===== config.mk =====
export PLATFORM = asap7
export DESIGN_NAME = output_arbiter
export DESIGN_NICKNAME = d
export VERILOG_FILES = /design/src/rtl/arb_pkg.sv /design/src/rtl/output_arbiter_rr_picker.sv /design/src/rtl/output_arbiter.sv
export SDC_FILE = /design/constraint.sdc
export NUM_CORES = 1
export LEC_CHECK = 0
export BUFFER_PORTS_ARGS = -buffer_cell BUFx4_ASAP7_75t_R
export CAP_MARGIN = 20
export CORE_MARGIN = 3
export CORE_UTILIZATION = 35
export CORNER = BC
export CTS_CLUSTER_SIZE = 25
export DETAILED_ROUTE_END_ITERATION = 8
export PLACE_DENSITY = 0.57
export SETUP_SLACK_MARGIN = 50.0
export SLEW_MARGIN = 5
export SYNTH_ARGS = -nofsm -noshare
export SYNTH_HDL_FRONTEND = slang
export SYNTH_SLANG_ARGS = --single-unit
export TNS_END_PERCENT = 1

===== constraint.sdc =====
# times in ps, capacitances in fF
create_clock -name clk_i -period 260 [get_ports clk_i]
set_clock_uncertainty 15 [all_clocks]
set_input_delay 13 -clock clk_i [delete_from_list [all_inputs] [get_ports clk_i]]
set_output_delay 13 -clock clk_i [all_outputs]
set_load 5 [all_outputs]

===== src/rtl/arb_pkg.sv =====
// Shared types and helpers for the three-requester output arbiter.
package arb_pkg;

    localparam int NumReq = 3;

    typedef enum logic [1:0] {
        IDLE    = 2'd0,
        GRANT   = 2'd1,
        RELEASE = 2'd2
    } arb_state_e;

    typedef logic [1:0] req_idx_t;

    function automatic req_idx_t next_idx(input req_idx_t idx);
        req_idx_t nxt;
        if (idx >= req_idx_t'(NumReq - 1)) begin
            nxt = '0;
        end else begin
            nxt = idx + 2'd1;
        end
        return nxt;
    endfunction

    function automatic req_idx_t onehot_to_idx(input logic [NumReq-1:0] oh);
        req_idx_t idx;
        idx = '0;
        for (int i = 0; i < NumReq; i++) begin
            if (oh[i]) begin
                idx = req_idx_t'(i);
            end
        end
        return idx;
    endfunction

endpackage


===== src/rtl/output_arbiter_rr_picker.sv =====
// Combinational round-robin picker: first set request scanning upward from ptr, wrapping.
module rr_picker
    import arb_pkg::*;
(
    input  logic [NumReq-1:0] req,
    input  req_idx_t          ptr,
    output logic [NumReq-1:0] winner,
    output logic              valid
);

    always_comb begin
        int base;
        int j;
        winner = '0;
        valid  = 1'b0;
        base   = (int'(ptr) >= NumReq) ? 0 : int'(ptr);
        j      = 0;
        for (int i = 0; i < NumReq; i++) begin
            j = base + i;
            if (j >= NumReq) begin
                j = j - NumReq;
            end
            if (!valid && req[j]) begin
                winner[j] = 1'b1;
                valid     = 1'b1;
            end
        end
    end

endmodule


===== src/rtl/output_arbiter.sv =====
// Three-requester arbiter with minimum hold and registered grant/data outputs.
// Define ARB_TIMEOUT_EN to revoke a grant that reaches TimeoutCycles while others wait.
//
// state   | meaning
// IDLE    | no owner; arbitrates on any request
// GRANT   | owner holds gnt_o, d_o follows its data bit, hold counter runs
// RELEASE | one-cycle gap with gnt_o=0; ptr advances past the old owner
module output_arbiter
    import arb_pkg::*;
#(
    parameter int HoldCycles    = 8,
    parameter int TimeoutCycles = 64
) (
    input  logic              clk_i,
    input  logic              reset_i,
    input  logic [NumReq-1:0] req_i,
    input  logic [NumReq-1:0] data_i,
    output logic [NumReq-1:0] gnt_o,
    output logic              d_o,
    output logic              busy_o
);

    localparam int CntW = (TimeoutCycles > 1) ? $clog2(TimeoutCycles) : 1;
    localparam logic [CntW-1:0] CntMax   = CntW'(TimeoutCycles - 1);
    localparam logic [CntW-1:0] HoldLast = CntW'(HoldCycles - 1);

    arb_state_e        state_q, state_d;
    req_idx_t          owner_q, owner_d;
    req_idx_t          ptr_q, ptr_d;
    logic [CntW-1:0]   cnt_q, cnt_d;
    logic [NumReq-1:0] gnt_q, gnt_d;
    logic              d_q, d_d;
    logic              busy_q, busy_d;

    req_idx_t          pick_ptr;
    logic [NumReq-1:0] pick_winner;
    logic              pick_valid;
    logic              timeout_hit;

    // The exit edge of RELEASE arbitrates with the already-advanced pointer,
    // so a waiting requester sees only the single RELEASE cycle as a gap.
    assign pick_ptr = (state_q == RELEASE) ? next_idx(owner_q) : ptr_q;

    rr_picker u_picker (
        .req    (req_i),
        .ptr    (pick_ptr),
        .winner (pick_winner),
        .valid  (pick_valid)
    );

`ifdef ARB_TIMEOUT_EN
    logic others_req;
    assign others_req  = |(req_i & ~gnt_q);
    assign timeout_hit = (cnt_q == CntMax) && others_req;
`else
    assign timeout_hit = 1'b0;
`endif

    always_comb begin
        state_d = state_q;
        owner_d = owner_q;
        ptr_d   = ptr_q;
        cnt_d   = cnt_q;
        gnt_d   = gnt_q;
        d_d     = d_q;
        busy_d  = busy_q;

        case (state_q)
            IDLE, RELEASE: begin
                if (state_q == RELEASE) begin
                    ptr_d = next_idx(owner_q);
                end
                cnt_d = '0;
                if (pick_valid) begin
                    state_d = GRANT;
                    owner_d = onehot_to_idx(pick_winner);
                    gnt_d   = pick_winner;
                    d_d     = 1'b0;
                    busy_d  = 1'b1;
                end else begin
                    state_d = IDLE;
                    gnt_d   = '0;
                    d_d     = 1'b0;
                    busy_d  = 1'b0;
                end
            end

            GRANT: begin
                if ((!req_i[owner_q] && (cnt_q >= HoldLast)) || timeout_hit) begin
                    state_d = RELEASE;
                    gnt_d   = '0;
                    d_d     = 1'b0;
                    busy_d  = 1'b1;
                end else begin
                    d_d    = data_i[owner_q];
                    busy_d = 1'b1;
                    if (cnt_q != CntMax) begin
                        cnt_d = cnt_q + CntW'(1);
                    end
                end
            end

            default: begin
                state_d = IDLE;
                gnt_d   = '0;
                d_d     = 1'b0;
                busy_d  = 1'b0;
                cnt_d   = '0;
            end
        endcase
    end

    always_ff @(posedge clk_i or posedge reset_i) begin
        if (reset_i) begin
            state_q <= IDLE;
            owner_q <= '0;
            ptr_q   <= '0;
            cnt_q   <= '0;
            gnt_q   <= '0;
            d_q     <= 1'b0;
            busy_q  <= 1'b0;
        end else begin
            state_q <= state_d;
            owner_q <= owner_d;
            ptr_q   <= ptr_d;
            cnt_q   <= cnt_d;
            gnt_q   <= gnt_d;
            d_q     <= d_d;
            busy_q  <= busy_d;
        end
    end

    assign gnt_o  = gnt_q;
    assign d_o    = d_q;
    assign busy_o = busy_q;

endmodule

==> results of run 1 <==
[placed cells by master (no fill, tap or decap), drive strengths merged]
master / count
BUF: 29
INV: 20
DFFASRHQN: 17
TIEHI: 17
AO21: 9
AND3: 9
AND2: 7
OR3: 7
OA211: 5
OAI21: 5
NOR2: 5
OA21: 4
AOI21: 3
NAND2: 3
AND4: 3
AO221: 2
OR2: 2
AOI221: 1
OA22: 1
OR5: 1
AO32: 1
OR4: 1
[what timing repair did]
action,in CTS,in global routing
setup buffers,4,4
pin swaps,1,0
hold buffers,6,0
setup endpoints to repair,3,3
hold endpoints to repair,21,0
[layer usage]
layer	part of all wire	up-vias	track usage	wire length, um
M6	0	0	0	0
M2	0.41	630	0.0547	123
M3	0.47	43	0.0434	140
M7	0	-	0	0
M4	0.057	12	0.00833	17
M1	-	444	-	-
M5	0.054	0	0.0109	16
[per-stage QoR]
stage | area (sq um) | hold slack [ps] | utilization
floorplan | 15.4 | 6.49 | -
global placement | 17.7 | 29.5 | 0.443
detailed placement | 17.7 | 29.9 | 0.443
CTS | 18.8 | 2.13 | 0.471
global route | 19.1 | 3.50 | 0.479
finish | 19.1 | 0.445 | 0.479
[sequential cells by signal (all words and copies together), names as in the netlist]
register,cells
state_q,2
d_o,1
cnt_q,6
ptr_q,2
owner_q,2
busy_o,1
gnt_o,3
[layout make-up]
| cell class | instances | area share |
|---|---|---|
| clock buffer | 3 | 0.0114 |
| tie | 17 | 0.0389 |
| clock inverter | 1 | 0.00457 |
| sequential | 17 | 0.337 |
| timing repair buffer | 26 | 0.123 |
| inverter | 19 | 0.0442 |
| multi-input combinational | 69 | 0.370 |
| tap | 46 | 0.0701 |
[logic make-up after synthesis]
logic type / after synthesis
and+or+nand+nor: 38
buffers and inverters: 22
other: 1
DFF: 17
AOI/OAI and AO/OA: 31
[how the worst max path moves through the flow]
| stage | from | endpoint | slack, ps | depth (start not counted) |
|---|---|---|---|---|
| 6_report | owner_q[1] | cnt_q[2] | 55 | 5 |
| 5_1_grt | owner_q[1] | cnt_q[0] | 49 | 5 |
| 4_1_cts | state_q[0] | owner_q[0] | 49 | 4 |
| 3_5_place_dp | owner_q[0] | cnt_q[1] | 45 | 5 |
| 3_3_place_gp | owner_q[1] | cnt_q[1] | 50 | 5 |
| 2_1_floorplan | owner_q[0] | cnt_q[1] | 57 | 5 |
[worst max-delay path, cell delays in order, from the launching register on]
cell and delay, ps:
DFFASRHQNx1 56, AND2x2 21, AO21x1 22, AOI21x1 35, OA21x2 27, OA21x2 15
[power by group through the flow]
stage | registers (mW) | logic (mW) | clock network, mW
2_1_floorplan | 0.172 | 0.246 | 0
3_3_place_gp | 0.182 | 0.281 | 0
3_5_place_dp | 0.183 | 0.282 | 0
4_1_cts | 0.175 | 0.306 | 0.0546
5_1_grt | 0.169 | 0.340 | 0.0572
6_report | 0.166 | 0.325 | 0.0528
==> metrics.md, run 1 <==
| Metric | Value |
|---|---|
| Antenna Nets Post-Route | 0 |
| I/O pins | 13 |
| CTS sink cnt | 17 |
| Critical path peak fanout | 11 |
| Peak supply drop | 0.00512 V |
| Yosys top cell area share | 0.438 |
| Chip Width | roughly 12 um |
| Clock share of power | 0.097 |
| DRC | 0 |
| H-tree levels | 1 |
| Ranking of synthesized cells by area | DFFASRHQNx1 44%, AO21x1 5.3%, INVx1 5.3% |
| Crit Reg-Reg Endpoint | cnt_q[2] |
| Via Count | 1129 |
| Multi-input logic area | 7.09 sq um |
| Comb pwr share | 0.597 |
| Register Area | ~6.4 sq um |
| Initial Utilization | 0.369 |
| Initial DRC count | 11 |
| Leak pwr | approximately 9.7 nW |
| Area grow syn2layout | 29.9% |
| Register area share after synthesis | 0.438 |
| Final-report max-slew violation count | 0 |
| Post-Syn Area | 14.7 sq um |
| GRT Residual Overflow | 0 |
| Synth unique cells | 29 |
| Power Density | ~28000 mW/mm^2 |
| Final WS setup | 54.6 ps |
| Fillers | 206 |
| Post-route insts no fill | 198 |
| Register share of total power | 0.306 |
| Clock slew at reported path FFs | ~25 ps |
| Vias in the first global route | 1029 |
| CTS max path bufs | 2 |
| Worst-Skew Late Latency | approximately 34 ps |
| Top cells by count, synth | 18 x INVx1, 17 x DFFASRHQNx1, 9 x AO21x1, 8 x AND3x1, 7 x AND2x2 |
| F_max | 4.87 GHz |
| Post-synth ARST share | 1.00 |
| Final Cycle Share | 0.790 |
| CTS tree | done |
| WL/cell | 1.51 um |
| RSZ-0062 raised after global routing | yes |
| Die height | 12.5 um |
| First-pass GRT wire length | 479 um |
| Total power draw | 0.544 mW |
| Register-to-register setup slack | 55 ps |
| Std cell rows | 23 |
| Compound-cell area share of the yosys netlist | 0.236 |
| Simple-Gate Fraction of Synth Area | 0.246 |
| Worst-margin pin slew | between 100 and 150 ps |
| Area share of fa/ha/maj cells after synthesis | 0 |
| CTS buffer count | 3 |
| Biggest area consumer among synthesized cells | DFFASRHQNx1 |
| Final setup viols | 0 |
| Post-cts resize count | 0 |
| Core footprint | 39.9 sq um |
| Critical path class | register to register |
| Top FF cell, synth | DFFASRHQNx1 |
| Largest family of logic cells by synthesized area | simple AND/OR/NAND/NOR gates |
| Worst Path Required | about 270 ps |
| Sw frac | 0.414 |
| Post-DP HPWL | around 230 um |
| Largest net degree at the start of global routing | 18 |
| Worst min path class | input pin to asynchronous set/reset pin |
| RD Place Congestion | 0.488 |
| Endpoints failing hold | 0 |
| Crit path arrival time | 211 ps |
| GRT Total Usage | 0.0240 |
| Setup TNS | 0 ps |
| Ratio of cells with drive above 1 in the final layout | 0.362 |
| Drt via density | 5.70 |
| Setup WS pre-CTS | about 45 ps |
| Most frequent cell after synthesis | INVx1 |
| Origin of the critical flop-to-flop path | owner_q[1] |
| Total net switching power | between 0.2 and 0.25 mW |
| Final WL | 298 um |
| Tmin final | 205 ps |
| Drt pass-1 iters | 2 |
| R2R cell count | 5 |
| Crit. End Element | register |
| Register bit total from synthesis | 17 |
| Critical path startpoint category | register |
| Buffers added on ports | 12 |
| Inserted Diodes | 0 |
| Xor and xnor area share after synthesis | 0 |
| Root buf cell | BUFx2 |
| Synth warn | 1 |
| Placed instance count | 180 |
| Max_cap viols | 0 |
| Mean Syn Cell Area | 0.135 sq um |
| Cells after synthesis | approximately 110 |
| Final #Nets | 161 |
| Die Area | 156 sq um |
| Max_slew headroom | 0.681 |
| Status | finished, final reports clean |
| Internal power | 0.318 mW |
Note: power is estimated with default switching activity, not from simulation.
==> inputs of run 2 (changes only) <==
- PLACE_DENSITY: 0.57 -> 0.59
- clock period: 260 -> 177 ps (I/O delays scaled with it)
==> run 2 against run 1 <==
  * The flow now finishes with violations (hold timing, setup timing)
  * Register-to-register slack worse by 69 ps
  * Via count up 7.2%
  * First-iteration DRC count down 18%
  * Sequential share of layout area down 3.5 points
  * Clock-buffer cell count up 1
  * Critical endpoint is now cnt_q[1]
  * Sequential power up 44%
  * Critical path depth up 1
  * Power up 67%
  * Highest routed layer unchanged
  * Combinational power up 81%
==> metrics.md, run 2 (synthesis gave the netlist of run 1 again) <==
| Metric | Value |
|---|---|
| GR Layer Usage M2 | 0.0562 (+0.00154) |
| Root buf cell | BUFx2 |
| Critical path peak fanout | 4 (-7) |
| WL/cell | 1.46 um (-2.8%) |
| Endpoints failing hold | 5 (+5) |
| Crit path arrival time | 208 ps (-3 ps) |
| Hold slack | -0.998 ps (-1.44 ps) |
| Die Area | 156 sq um (unchanged) |
| Via Count | 1210 (+7.2%) |
| First-pass GRT wire length | 533 um (+11%) |
| Area grow syn2layout | 45.0% |
| Ratio of cells with drive above 1 in the final layout | 0.466 (+0.104) |
| Max reg flops | 6 (unchanged) |
| Die height | 12.5 um (unchanged) |
| Final Instance Area | 21.4 sq um (+12%) |
| Violated checks | hold timing, setup timing |
| Peak supply drop | 0.00931 V (+82%) |
| Power Density | 42400 mW/mm^2 (+49%) |
| Worst min path class | input pin to asynchronous set/reset pin |
| Core footprint | 39.9 sq um (unchanged) |
| Critical path class | register to register |
| CTS sink cnt | 17 (unchanged) |
| Worst Path Required | 194 ps (-72 ps) |
| Max_cap viols | 0 (unchanged) |
| Std cell rows | 23 (unchanged) |
| Final WL | 322 um (+8.1%) |
| Crit. End Element | register |
| Final setup viols | 14 (+14) |
| Biggest register | cnt_q |
| Inserted Diodes | 0 (unchanged) |
| GRT Residual Overflow | 0 (unchanged) |
| Most frequent cells in the layout | 27 x BUFx3, 17 x DFFASRHQNx1, 17 x TIEHIx1 |
| Commonest non-fill, non-tap cell in the layout | BUFx3 |
| CTS tree | done |
| Total power draw | 0.906 mW (+67%) |
| H-tree levels | 1 (unchanged) |
| Vias in the first global route | 1165 (+13%) |
| Largest net degree at the start of global routing | 18 (unchanged) |
| Tmin final | 191 ps (-14.2 ps) |
| Buffers added on ports | 12 (unchanged) |
| M3 Resource Use GR | 0.0541 (+0.0107) |
| RD Place Congestion | 0.484 (-0.74%) |
| Final #Nets | 183 (+14%) |
| Routed length on M3 | 165 um (+18%) |
| Chip Width | 12.5 um (unchanged) |
| Drt pass-1 iters | 2 (unchanged) |
| Final Cycle Share | 1.08 (+0.290) |
| CTS buffer count | 3 (unchanged) |
| GRT Max-Usage Layer | M2 |
| I/O pins | 13 (unchanged) |
| Antenna Nets Post-Route | 0 (unchanged) |
| CTS max path bufs | 2 (unchanged) |
| Worst-Skew Late Latency | 34 ps (about the same) |
| M4 Use GR | 0.00755 (-0.000781) |
| Initial Utilization | 0.369 (unchanged) |
| Status | finished with violations |
| Clock slew at reported path FFs | 24 ps (about the same) |
| RSZ-0062 raised after global routing | yes |
| Drt via density | 5.50 (-3.5%) |
| Max_slew headroom | 0.666 (-0.0147) |
| DRT M2 WL | 130 um (+5.7%) |
| DRC | 0 (unchanged) |
| Final-report max-slew violation count | 0 (unchanged) |
| Final WS setup | -14.2 ps (-68.8 ps) |
| Initial DRC count | 9 (-2) |
| F_max | 5.23 GHz (+7.4%) |
| M4 routed WL | 12 um (-29%) |
| Post-DP HPWL | 259 um (+12%) |
| Setup TNS | -106 ps (-106 ps) |
| Critical path startpoint category | register |
| Fillers | 220 (+6.8%) |
| GRT Total Usage | 0.0265 (+0.00246) |
| Leak pwr | 12.3 nW (+27%) |
| Dpl cell area | 20.2 sq um (+14%) |
| Worst-margin pin slew | 107 ps (+4.72 ps) |
## run 2: worst paths after layout
check / startpoint / end / slack, ps / cells past startpoint
min reg2reg: gnt_o[1] / gnt_o[1] / 34 / 2
max: owner_q[1] / cnt_q[1] / -14 / 6
min in group clk_i: req_i[2] / gnt_o[0] / 1 / 4
max in group asynchronous: reset_i / cnt_q[3] / 128 / 3
max reg2reg: owner_q[1] / cnt_q[1] / -14 / 6
min: reset_i / gnt_o[1] / -1 / 3
## run 2: worst max-delay path, cell delays in order (launching register included)
cell	delay, ps
DFFASRHQNx1	51
INVx1	15
AO21x1	19
BUFx3	15
AOI221x1	18
OA211x2	33
OR3x2	22
## run 2: report_power, final
part	total, mW	internal (mW)	switching (mW)
logic	0.589	0.316	0.274
clock network	0.0769	0.0302	0.0467
registers	0.239	0.208	0.0313
## run 2: per-stage QoR
step | std cells | util | setup slack, ps
3_3_place_gp | 208 | 0.506 | -11.3
6_report | 220 | 0.535 | -14.2
3_5_place_dp | 208 | 0.506 | -12.1
4_1_cts | 220 | 0.532 | -13.4
2_1_floorplan | 125 | - | -24.7
5_1_grt | 220 | 0.535 | -20.1
## run 2: timing repair
item                                    CTS  global route
endpoints found under the setup margin   22            21
pin swaps                                11             5
setup buffers                             0             0
endpoints found under the hold margin    23             0
hold buffers                              8             0
gates resized for setup                   7             4
## run 2: per-layer routing
metal  up-vias  part of all wire
M1         488                 -
M2         673              0.40
M3          39              0.51
M4          10             0.037
M5           0             0.040
M6           0                 0
M7           -                 0
## run 2: area by class of cell
type                    count  area (sq um)  area share
repair buffers             48          4.46       0.209
multi-input cells          69          7.20       0.337
flip-flops and latches     17          6.44       0.302
clock buffers               4         0.292      0.0137
inverters                  19         0.875      0.0410
well taps                  46          1.34      0.0628
tie cells                  17         0.744      0.0348
